==> src/rtl/picomips_core_mc.sv <==
// Multi-cycle picoMIPS core: FETCH/EXEC sequencing, eight n-bit registers,
// ready/valid input and output channels, multiply, relative branch and halt.
module picomips_core_mc #(
  parameter int unsigned n      = 8,
  parameter int unsigned p_size = 6,
  parameter int unsigned i_size = 16
) (
  input  logic              clk,
  input  logic              n_reset,
  output logic [p_size-1:0] instr_addr,
  input  logic [i_size-1:0] instr_data,
  input  logic [n-1:0]      in_data,
  input  logic              in_valid,
  output logic              in_ready,
  output logic [n-1:0]      out_data,
  output logic              out_valid,
  input  logic              out_ready,
  output logic              halted
);

  localparam int unsigned NREG = 8;
  localparam int unsigned RW   = 3;
  localparam int unsigned PW   = 2 * n;

  localparam logic [2:0] OP_NOP  = 3'b000;
  localparam logic [2:0] OP_ADD  = 3'b001;
  localparam logic [2:0] OP_ADDI = 3'b010;
  localparam logic [2:0] OP_MUL  = 3'b011;
  localparam logic [2:0] OP_IN   = 3'b100;
  localparam logic [2:0] OP_OUT  = 3'b101;
  localparam logic [2:0] OP_BEQZ = 3'b110;

  typedef enum logic [2:0] {
    ST_FETCH,
    ST_EXEC,
    ST_WAIT_IN,
    ST_WAIT_OUT,
    ST_HALT
  } state_t;

  state_t            r_state;
  logic [p_size-1:0] r_pc;
  logic [i_size-1:0] r_ir;
  logic [n-1:0]      r_regs [NREG];
  logic [n-1:0]      r_out_data;
  logic              r_out_valid;
  logic              r_halted;

  logic [2:0]        w_op;
  logic [RW-1:0]     w_rd;
  logic [RW-1:0]     w_rs;
  logic [n-1:0]      w_imm;
  logic [p_size-1:0] w_off;
  logic [n-1:0]      w_rd_val;
  logic [n-1:0]      w_rs_val;
  logic [PW-1:0]     w_prod;
  logic [p_size-1:0] w_pc_inc;
  logic              w_rd_wr;
  logic              w_unused;

  // Instruction field decode from the latched instruction word
  assign w_op     = r_ir[i_size-1 -: 3];
  assign w_rd     = r_ir[i_size-4 -: RW];
  assign w_rs     = r_ir[RW-1:0];
  assign w_imm    = r_ir[n-1:0];
  assign w_off    = r_ir[p_size-1:0];
  assign w_rd_val = r_regs[w_rd];
  assign w_rs_val = r_regs[w_rs];
  assign w_prod   = PW'(w_rd_val) * PW'(w_rs_val);
  assign w_pc_inc = r_pc + p_size'(1);
  assign w_rd_wr  = (w_rd != '0);
  assign w_unused = ^{r_ir, w_prod[n-1:0]};

  assign instr_addr = r_pc;
  assign in_ready   = (r_state == ST_WAIT_IN);
  assign out_data   = r_out_data;
  assign out_valid  = r_out_valid;
  assign halted     = r_halted;

  // R0 is never written, so it reads zero from reset onwards.
  // Branch offset addition at p_size bits gives sign extension and wrap for free.
  always_ff @(posedge clk) begin
    if (!n_reset) begin
      r_state     <= ST_FETCH;
      r_pc        <= '0;
      r_ir        <= '0;
      for (int i = 0; i < NREG; i++) r_regs[i] <= '0;
      r_out_data  <= '0;
      r_out_valid <= 1'b0;
      r_halted    <= 1'b0;
    end else begin
      case (r_state)
        ST_FETCH: begin
          r_ir    <= instr_data;
          r_state <= ST_EXEC;
        end
        ST_EXEC: begin
          r_state <= ST_FETCH;
          case (w_op)
            OP_NOP: r_pc <= w_pc_inc;
            OP_ADD: begin
              if (w_rd_wr) r_regs[w_rd] <= w_rd_val + w_rs_val;
              r_pc <= w_pc_inc;
            end
            OP_ADDI: begin
              if (w_rd_wr) r_regs[w_rd] <= w_rd_val + w_imm;
              r_pc <= w_pc_inc;
            end
            OP_MUL: begin
              if (w_rd_wr) r_regs[w_rd] <= w_prod[PW-1:n];
              r_pc <= w_pc_inc;
            end
            OP_IN: r_state <= ST_WAIT_IN;
            OP_OUT: begin
              r_out_data  <= w_rs_val;
              r_out_valid <= 1'b1;
              r_state     <= ST_WAIT_OUT;
            end
            OP_BEQZ: r_pc <= (w_rd_val == '0) ? r_pc + w_off : w_pc_inc;
            default: begin
              r_halted <= 1'b1;
              r_state  <= ST_HALT;
            end
          endcase
        end
        ST_WAIT_IN: begin
          if (in_valid) begin
            if (w_rd_wr) r_regs[w_rd] <= in_data;
            r_pc    <= w_pc_inc;
            r_state <= ST_FETCH;
          end
        end
        ST_WAIT_OUT: begin
          if (out_ready) begin
            r_out_valid <= 1'b0;
            r_pc        <= w_pc_inc;
            r_state     <= ST_FETCH;
          end
        end
        ST_HALT: r_state <= ST_HALT;
        default: r_state <= ST_FETCH;
      endcase
    end
  end

endmodule

==> config.mk <==
export PLATFORM = ihp-sg13g2
export DESIGN_NAME = picomips_core_mc
export DESIGN_NICKNAME = d
export VERILOG_FILES = /design/src/rtl/picomips_core_mc.sv
export SDC_FILE = /design/constraint.sdc
export NUM_CORES = 1
export LEC_CHECK = 0
export BUFFER_PORTS_ARGS = -buffer_cell sg13g2_buf_2
export CORE_AREA = 24 24 186 189
export DETAILED_ROUTE_END_ITERATION = 12
export DIE_AREA = 0 0 210 213
export PLACE_DENSITY = 0.83
export SYNTH_ARGS = -nofsm -noshare
export SYNTH_HDL_FRONTEND = slang
export SYNTH_SLANG_ARGS = --single-unit
==> constraint.sdc <==
create_clock -name clk -period 4.3 [get_ports clk]
set_input_delay 0 -clock clk [delete_from_list [all_inputs] [get_ports clk]]
set_output_delay 0 -clock clk [all_outputs]
set_load 0.03 [all_outputs]
==> flow_summary.toml, run 1 <==
[outcome]
status = "complete, but fails checks"
violations = "max-fanout violations"

[yosys]
ys_ff_latch = 95
yosysMostFrequentCell = "nand2_1"
netlist.area_leader.share_pct = 30.1
ys.flop_type = "dfrbpq_1"
syn_avg_cell_area_um2 = 13.6
synth_top_area_cell = "dfrbpq_1"
synth.distinct_cells = 37
syn_inst = 1140
synth_common_cells = "nand2_1, o21ai_1, dfrbpq_1"
synth.yosys.warnings = 1
syn_area_um2 = 15500
synthTopCellsByArea = "dfrbpq_1, mux2_1, nand2_1, xnor2_1, o21ai_1"
ys_seq_area_share_pct = 30.1

[placement]
portBuffers = 42
hpwlAfterDp_um = 24600
dpl_cell_area_um2 = 16200
gp_congestion = 0.489

[hold_path]
min_path_type = "in2reg"

[timing]
finalMaxSlewViolations = 0
fin_crit_sh_pct = 91.7
drv_fanout = 1
period_minus_slack_ns = 3.94
finalHoldViolCount = 0
finClkSkew_ns = 0.00708
final-setup-viol-count = 0
worst_pin_slew_ns = 0.513
fin_setup_tns_ns = 0
clock.fmax_mhz = 254
rsz0062_at_grt = "no"
slew_headroom_pct = 79.5

[cts]
ctsResizeCount = 0
path_clk_slew_ns = 0.03
cts_buffers = 17
clk_latency_ns = 0.30
root_buffer = "buf_8"
cts_max_path_buffers = 2
clock-sinks = 95
h-tree-depth = 4
cts_tree = "done"

[pwr]
ir_worst_vdd_mv = 3.15
p_leak_nw = 660
power_density_nw_per_um2 = 136

[global_routing]
grt_pass1_wl_um = 51400
grt_pass1_vias = 8020
antenna_found_initial = 0
grt_max_degree = 17
grt_use_total_pct = 9.62
grt_overflow = 0

[setup_path]
required_ns = 4.45
path_buf_inv = 2
end_kind = "register"
crit_chain = "nor2b_1 > a221oi_1 > nor3_1 > buf_1 > buf_1 > nand2_1 > xor2_1 > xnor2_1 > xor2_1 > or3_1 > nand3_1 > nor4_2 > nand2b_1 > a21o_1 > a21o_1 > o21ai_1 > a21oi_1 > nor4_1 > nand2b_1 > o21ai_1"
crit_path_start_kind = "register"
cp_data_arrival_time_ns = 4.10
cp_max_fo = 8
crit_type = "reg2reg"
crit_path_top_delay_cell = "nor2b_1"
crit_path_max_incr_delay_ns = 0.37
critPathTopFamily = "simple AND/OR/NAND/NOR gates"

[cells_and_area]
antenna_cells = 0
area_delta_synth_final_pct = 11.7
layout-drive-gt1-share_pct = 5.77
postLayoutCellArea_um2 = 17300
final_net_count = 1329

[die]
rows = 43
fp.dieH_um = 213
dieWidth_um = 210
tap_cells = 0
initial_core_util_pct = 58.8
die_area_um2 = 44700
coreArea_um2 = 26300
io_pins = 45

[detailed_routing]
first_iter_violations = 615
detail_route.wl_per_cell_um = 25.2
drc = 0
dr.pass1.iters = 4
antenna_left = 0
vias = 8494
drt_wl_total_um = 32700
routed_via_density = 6.53

[flow_run]
max-cap-violations = 0
[path summary, 6_finish.rpt]
check | start | end | slack [ns] | cells past startpoint
max reg2reg | register | r_regs[2][5]$_SDFFCE_PN0P_ | 0.36 | 20
min | in_data[2] | r_regs[4][2]$_SDFFCE_PN0P_ | 0.1 | 5
min reg2reg | out_data[7]$_SDFFE_PN0P_ | out_data[7]$_SDFFE_PN0P_ | 0.30 | 2
max | register | r_regs[2][5]$_SDFFCE_PN0P_ | 0.36 | 20
[registers in the layout, summed over array words and instances, names as in the netlist, named ones only]
register    count
r_state         3
instr_addr      6
r_regs         56
out_valid       1
out_data        8
r_ir           14
halted          1
[placed cells by master, fill, tap and decap left out, types with 68 or more instances in the layout]
cell type	instances
nand2_1	134
nor2_1	88
tiehi	95
a21oi_1	68
buf_1	89
mux2_1	74
o21ai_1	101
nand3_1	84
dfrbpq_1	95
[cell families (layout without fill, tap and decap cells)]
| group | count (synthesis) | after routing | share of synthesized area (%) |
|---|---|---|---|
| xor+xnor | 95 | 95 | 8.92 |
| buf+inv | 125 | 191 | 7.18 |
| flops | 95 | 95 | 30.1 |
| mux | 78 | 78 | 9.67 |
| compound gates | 229 | 229 | 15.1 |
| other cells | 1 | 95 | 0.0469 |
| simple gates | 517 | 517 | 29.0 |
[stage by stage]
stage	setup slack, ns	cells	utilization, %	hold WS (ns)	total power [W]
after CTS	0.329	1295	65.5	0.0854	0.00236
after global routing	0.0212	1300	65.7	0.0732	0.00243
after floorplan	1.33	1234	-	0.104	0.00147
final	0.356	1300	65.7	0.0956	0.00236
after global placement	0.452	1258	61.5	0.172	0.00152
after detailed placement	0.345	1258	61.5	0.180	0.00153
[routing by layer]
| layer | global-route usage [%] | vias to the layer above | share of wire [%] | wire length, µm |
|---|---|---|---|---|
| Metal2 | 25.3 | 3887 | 53 | 17200 |
| Metal5 | 0 | - | 0.21 | 69 |
| Metal1 | - | 4221 | - | - |
| Metal4 | 0.514 | 5 | 6.8 | 2220 |
| Metal3 | 14.0 | 381 | 40 | 13200 |
[cell type report]
class | count | area, µm²
Clock buffer | 17 | 749
Clock inverter | 1 | 5.44
Fill cell | 1309 | 9010
Inverter | 19 | 103
Multi-Input combinational cell | 919 | 9690
Sequential cell | 95 | 4650
Tie cell | 95 | 689
Timing Repair Buffer | 154 | 1380
[worst reg2reg max path, stage delays in order, from the launching register on]
cell and delay (ns):
dfrbpq_1 0.25, nor2b_1 0.37, a221oi_1 0.18, nor3_1 0.35, buf_1 0.19, buf_1 0.21, nand2_1 0.12, xor2_1 0.12
xnor2_1 0.18, xor2_1 0.26, or3_1 0.15, nand3_1 0.09, nor4_2 0.23, nand2b_1 0.12, a21o_1 0.17, a21o_1 0.14
o21ai_1 0.06, a21oi_1 0.09, nor4_1 0.06, nand2b_1 0.28, o21ai_1 0.16
[power by group]
group	switching, W	internal [W]
registers	0.0000184	0.00122
clock network	0.000262	0.000557
logic	0.000181	0.000119
[timing repair]
action / in CTS / in global routing
hold endpoints to repair: 23 / 0
setup endpoints to repair: 0 / 24
hold buffers: 19 / 0
setup buffers: 0 / 5
Power figures use the tool's default switching activity.
==> run 2: changes to the inputs <==
Settings changed: CORE_AREA 24 24 186 189 to 24 24 190 193, DIE_AREA 0 0 210 213 to 0 0 214 217, PLACE_DENSITY 0.83 to 0.82.
Clock period 4.3 ns to 3.5 ns, I/O delays scaled along.
==> flow_summary.toml, run 2 (synthesis gave the netlist of run 1 again) <==
[outcome]
status = "complete, but fails checks"
violations = "max-fanout violations"

[cts]
clock-sinks = 95
clk_latency_ns = 0.30
h-tree-depth = 4
cts_max_path_buffers = 2
path_clk_slew_ns = 0.03
cts_buffers = 17
root_buffer = "buf_8"
cts_tree = "done"

[pwr]
p_int_w = 0.00238
power_density_nw_per_um2 = 160
pwr-share-seq_pct = 51.3
p_comb_share_pct = 14.5
switching_share_pct = 19.7
p_switching_w = 0.000585
ir_worst_vdd_mv = 3.34
p_leak_nw = 688
clkPwrFrac_pct = 34.2

[timing]
finalMaxSlewViolations = 0
rsz0062_at_grt = "yes"
clock.fmax_mhz = 300
slew_headroom_pct = 83.2
drv_fanout = 1
period_minus_slack_ns = 3.34
finClkSkew_ns = 0.00584
finalHoldViolCount = 0
fin_crit_sh_pct = 95.4
final-setup-viol-count = 0
worst_pin_slew_ns = 0.421
fin_setup_tns_ns = 0

[detailed_routing]
wl_metal3_um = 13300
highest_layer = "Metal5"
antenna_left = 0
vias = 8868
wl_metal4_um = 2770
dr.pass1.iters = 5
drc = 0
wl_metal2_um = 17800
first_iter_violations = 552
detail_route.wl_per_cell_um = 24.1
routed_via_density = 6.32
drt_wl_total_um = 33900

[hold_path]
whs_path_depth = 4
min_path_type = "in2reg"
min_from = "in_data[5]"
min_to = "r_regs[5][5]$_SDFFCE_PN0P_"

[cells_and_area]
layout-drive-gt1-share_pct = 10.9
fin_util_pct = 67.1
area_delta_synth_final_pct = 19.5
final_net_count = 1432
antenna_cells = 0
final_common_cell = "buf_1"
largest_reg_flops = 56
layout_common_cells = "buf_1, nand2_1, o21ai_1"
top_register = "r_regs"
postLayoutCellArea_um2 = 18500

[placement]
portBuffers = 42
dpl_cell_area_um2 = 16800
hpwlAfterDp_um = 25500
gp_congestion = 0.485

[setup_path]
crit_path_top_delay_cell = "dfrbpq_2"
crit_type = "reg2reg"
r2r_cells = 22
critPathTopFamily = "simple AND/OR/NAND/NOR gates"
crit_path_start_kind = "register"
crit_chain = "buf_4 > mux2_1 > mux4_1 > buf_4 > and2_2 > a221oi_1 > or3_1 > xnor2_1 > xnor2_1 > xor2_1 > a21oi_2 > nor3_2 > buf_1 > nand2_1 > nand4_1 > buf_1 > nand4_1 > nand3_1 > xor2_1 > a221oi_1 > buf_2 > o21ai_1"
r2r_end = "r_regs[3][4]$_SDFFCE_PN0P_"
required_ns = 3.65
crit_path_max_incr_delay_ns = 0.24
cp_data_arrival_time_ns = 3.49
end_kind = "register"
path_buf_inv = 5
reg2reg_slack_ns = 0.16
cp_max_fo = 8

[die]
initial_core_util_pct = 56.2
dieWidth_um = 214
tap_cells = 0
die_area_um2 = 46400
fp.dieH_um = 217
rows = 44
io_pins = 45
coreArea_um2 = 27500

[flow_run]
max-cap-violations = 0

[global_routing]
grt_overflow = 0
antenna_found_initial = 0
grt_max_degree = 17
grt_pass1_wl_um = 52000
grt_pass1_vias = 8154
grt_use_total_pct = 9.34
==> run 2: changes by cell type in the layout (fill, tap and decap cells not counted), sizes merged <==
cell and change:
dlygate4sd3 -1, buf +104
==> run 2: cell type report <==
type	instances	area (µm²)
fillers	1337	9060
inverters	19	103
flip-flops and latches	95	4660
clock buffers	17	749
tie cells	95	689
multi-input cells	919	9760
repair buffers	257	2520
clock inverters	1	5.44
==> run 2: per-stage QoR <==
stage          std cells  hold WS (ns)  setup WS, ns  total power [W]
3_3_place_gp        1323         0.174        0.0457          0.00189
5_1_grt             1403        0.0942       -0.0680          0.00305
2_1_floorplan       1234         0.104         0.525          0.00181
3_5_place_dp        1323         0.177       -0.0598          0.00190
6_report            1403        0.0836         0.162          0.00297
4_1_cts             1364         0.103        0.0213          0.00293
==> run 2: worst reg2reg max path, stage by stage, from the launching register on <==
cell,delay (ns)
dfrbpq_2,0.24
buf_4,0.16
mux2_1,0.18
mux4_1,0.24
buf_4,0.14
and2_2,0.12
a221oi_1,0.17
or3_1,0.13
xnor2_1,0.10
xnor2_1,0.19
xor2_1,0.24
a21oi_2,0.13
nor3_2,0.13
buf_1,0.10
nand2_1,0.07
nand4_1,0.08
buf_1,0.08
nand4_1,0.11
nand3_1,0.08
xor2_1,0.13
a221oi_1,0.09
buf_2,0.16
o21ai_1,0.13
==> run 2: timing repair <==
action / in CTS / in global routing
pin swaps: 4 / 36
setup buffers: 5 / 40
setup endpoints to repair: 26 / 50
hold buffers: 18 / 0
endpoints found under the hold margin: 26 / 0
resized for setup: 7 / 50
cloned: 0 / 0
==> run 2: metal layers <==
metal / track usage [%] / up-vias
Metal4: 0.432 / 5
Metal5: 0 / -
Metal3: 13.4 / 457
Metal1: - / 4433
Metal2: 24.8 / 3973
==> run 2: power by group through the flow <==
stage,Combinational [W],Sequential [W],Clock [W]
after floorplan,0.000283,0.00152,0
after global placement,0.000361,0.00153,0
after detailed placement,0.000368,0.00153,0
after CTS,0.000391,0.00152,0.00102
after global routing,0.000464,0.00152,0.00106
final,0.000431,0.00152,0.00101
==> run 2: worst max-delay path by stage <==
stage                         from                          to  slack [ns]  cells after the start
final                     register  r_regs[3][4]$_SDFFCE_PN0P_        0.16                     22
after global routing      register  r_regs[4][4]$_SDFFCE_PN0P_       -0.07                     24
after CTS                 register  r_regs[7][5]$_SDFFCE_PN0P_        0.02                     22
after detailed placement  register  r_regs[3][7]$_SDFFCE_PN0P_       -0.06                     24
after global placement    register  r_regs[6][7]$_SDFFCE_PN0P_        0.05                     24
after floorplan           register  r_regs[2][4]$_SDFFCE_PN0P_        0.53                     24
==> run 3: changes to the inputs <==
Settings changed: BUFFER_PORTS_ARGS -buffer_cell sg13g2_buf_2 to default, CORE_AREA 24 24 190 193 to 24 24 187 190, DIE_AREA 0 0 214 217 to 0 0 211 214, DONT_BUFFER_PORTS from default to 1, PLACE_DENSITY 0.82 to 0.79.
==> flow_summary.toml, run 3 (synthesis gave the netlist of run 1 again) <==
[outcome]
status = "complete, but fails checks"
violations = "max-fanout violations"

[detailed_routing]
drc = 0
wl_metal3_um = 13500
vias = 9008
wl_metal4_um = 2640
highest_layer = "Metal5"
dr.pass1.iters = 5
wl_metal2_um = 18700
detail_route.wl_per_cell_um = 25.0
first_iter_violations = 587
drt_wl_total_um = 34800
routed_via_density = 6.46
antenna_left = 0

[timing]
clock.fmax_mhz = 289
worst_pin_slew_ns = 0.516
fin_crit_sh_pct = 98.8
finClkSkew_ns = 0.0158
finalMaxSlewViolations = 0
slew_headroom_pct = 79.4
final-setup-viol-count = 0
period_minus_slack_ns = 3.46
drv_fanout = 1
finalHoldViolCount = 0

[setup_path]
crit_path_top_delay_cell = "a221oi_1"
reg2reg_slack_ns = 0.04
crit_path_start_kind = "register"
r2r_end = "r_regs[1][4]$_SDFFCE_PN0P_"
crit_top_cell = "xnor2_1"
r2r_cells = 22
crit_chain = "nor2b_2 > buf_2 > a221oi_1 > nor3_2 > buf_8 > nand2_1 > xnor2_1 > xnor2_1 > a21oi_1 > xnor2_1 > xnor2_1 > xor2_1 > o21ai_1 > nand3_1 > nand4_1 > buf_2 > nand4_1 > nand3_1 > xor2_1 > a221oi_1 > buf_4 > o21ai_1"
cp_data_arrival_time_ns = 3.63
crit_path_max_incr_delay_ns = 0.24
required_ns = 3.67
cp_max_fo = 7
crit_type = "reg2reg"
end_kind = "register"

[placement]
hpwlAfterDp_um = 24200
portBuffers = 0
gp_congestion = 0.474

[die]
initial_core_util_pct = 58.5
tap_cells = 0
die_area_um2 = 45200
dieWidth_um = 211
rows = 43
io_pins = 45
coreArea_um2 = 26400
fp.dieH_um = 214

[cells_and_area]
layout_common_cells = "buf_1, nand2_1, o21ai_1"
area_delta_synth_final_pct = 20.2
top_register = "r_regs"
fin_util_pct = 70.3
antenna_cells = 0
layout-drive-gt1-share_pct = 8.03
final_net_count = 1424
largest_reg_flops = 56
final_common_cell = "buf_1"

[pwr]
p_leak_nw = 622
power_density_nw_per_um2 = 159
fin_total_pwr_w = 0.00296
ir_worst_vdd_mv = 3.07

[cts]
path_clk_slew_ns = 0.03
root_buffer = "buf_8"
cts_buffers = 17
cts_tree = "done"
cts_max_path_buffers = 2
clock-sinks = 95
clk_latency_ns = 0.30
h-tree-depth = 4

[global_routing]
grt_overflow = 0
antenna_found_initial = 0
grt_use_total_pct = 9.42
grt_max_degree = 38
grt_pass1_vias = 8104
grt_pass1_wl_um = 50600

[flow_run]
max-cap-violations = 0

[hold_path]
min_to = "r_regs[1][5]$_SDFFCE_PN0P_"
min_from = "in_data[5]"
whs_path_depth = 4
min_path_type = "in2reg"
## run 3: final cells by class
cell class / count / area [µm²]
multi-input combinational: 919 / 9800
inverter: 19 / 103
clock inverter: 1 / 5.44
clock buffer: 17 / 749
timing repair buffer: 249 / 2590
sequential: 95 / 4660
tie: 95 / 689
fill: 1209 / 7860
## run 3: power breakdown
part | internal (W) | switching (W)
Clock | 0.000684 | 0.000319
Sequential | 0.00150 | 0.0000253
Combinational | 0.000196 | 0.000232
Total | 0.00238 | 0.000577
## run 3: repair_timing
item / CTS / global route
hold endpoints to repair: 79 / 0
hold buffers: 40 / 0
gates resized for setup: 3 / 62
endpoints found under the setup margin: 28 / 56
setup buffers: 1 / 76
pin swaps: 0 / 65
## run 3: per-layer routing
metal,global-route usage (%),vias up
Metal1,-,4410
Metal2,25.2,4141
Metal3,13.6,453
Metal4,0.275,4
Metal5,0,-
## run 3: stage by stage
stage,TNS [ns],hold WS (ns),instances,cell area [µm²],setup WS [ns]
global placement,-0.591,0.113,1254,16200,-0.0592
CTS,0,0.00933,1313,17600,0.00200
global route,-5.51,0.0353,1395,18600,-0.261
floorplan,0,0.104,1234,16100,0.525
detailed placement,-1.26,0.115,1254,16200,-0.0997
finish,0,0.0304,1395,18600,0.0406
## run 3: worst max-delay path by stage
stage / startpoint / to / slack, ns
final: register / r_regs[1][4]$_SDFFCE_PN0P_ / 0.04
after floorplan: register / r_regs[2][4]$_SDFFCE_PN0P_ / 0.53
after global placement: register / r_regs[5][4]$_SDFFCE_PN0P_ / -0.06
after global routing: register / r_regs[2][4]$_SDFFCE_PN0P_ / -0.26
after detailed placement: register / r_regs[4][4]$_SDFFCE_PN0P_ / -0.1
after CTS: register / r_regs[2][4]$_SDFFCE_PN0P_ / 0.002
## run 3: worst max-delay path: cells and delay by family (launching register included)
family / cells / cell delay, ns
simple gates: 7 / 0.85
compound gates: 5 / 0.70
flops: 1 / 0.22
xor+xnor: 6 / 0.92
buf+inv: 4 / 0.63
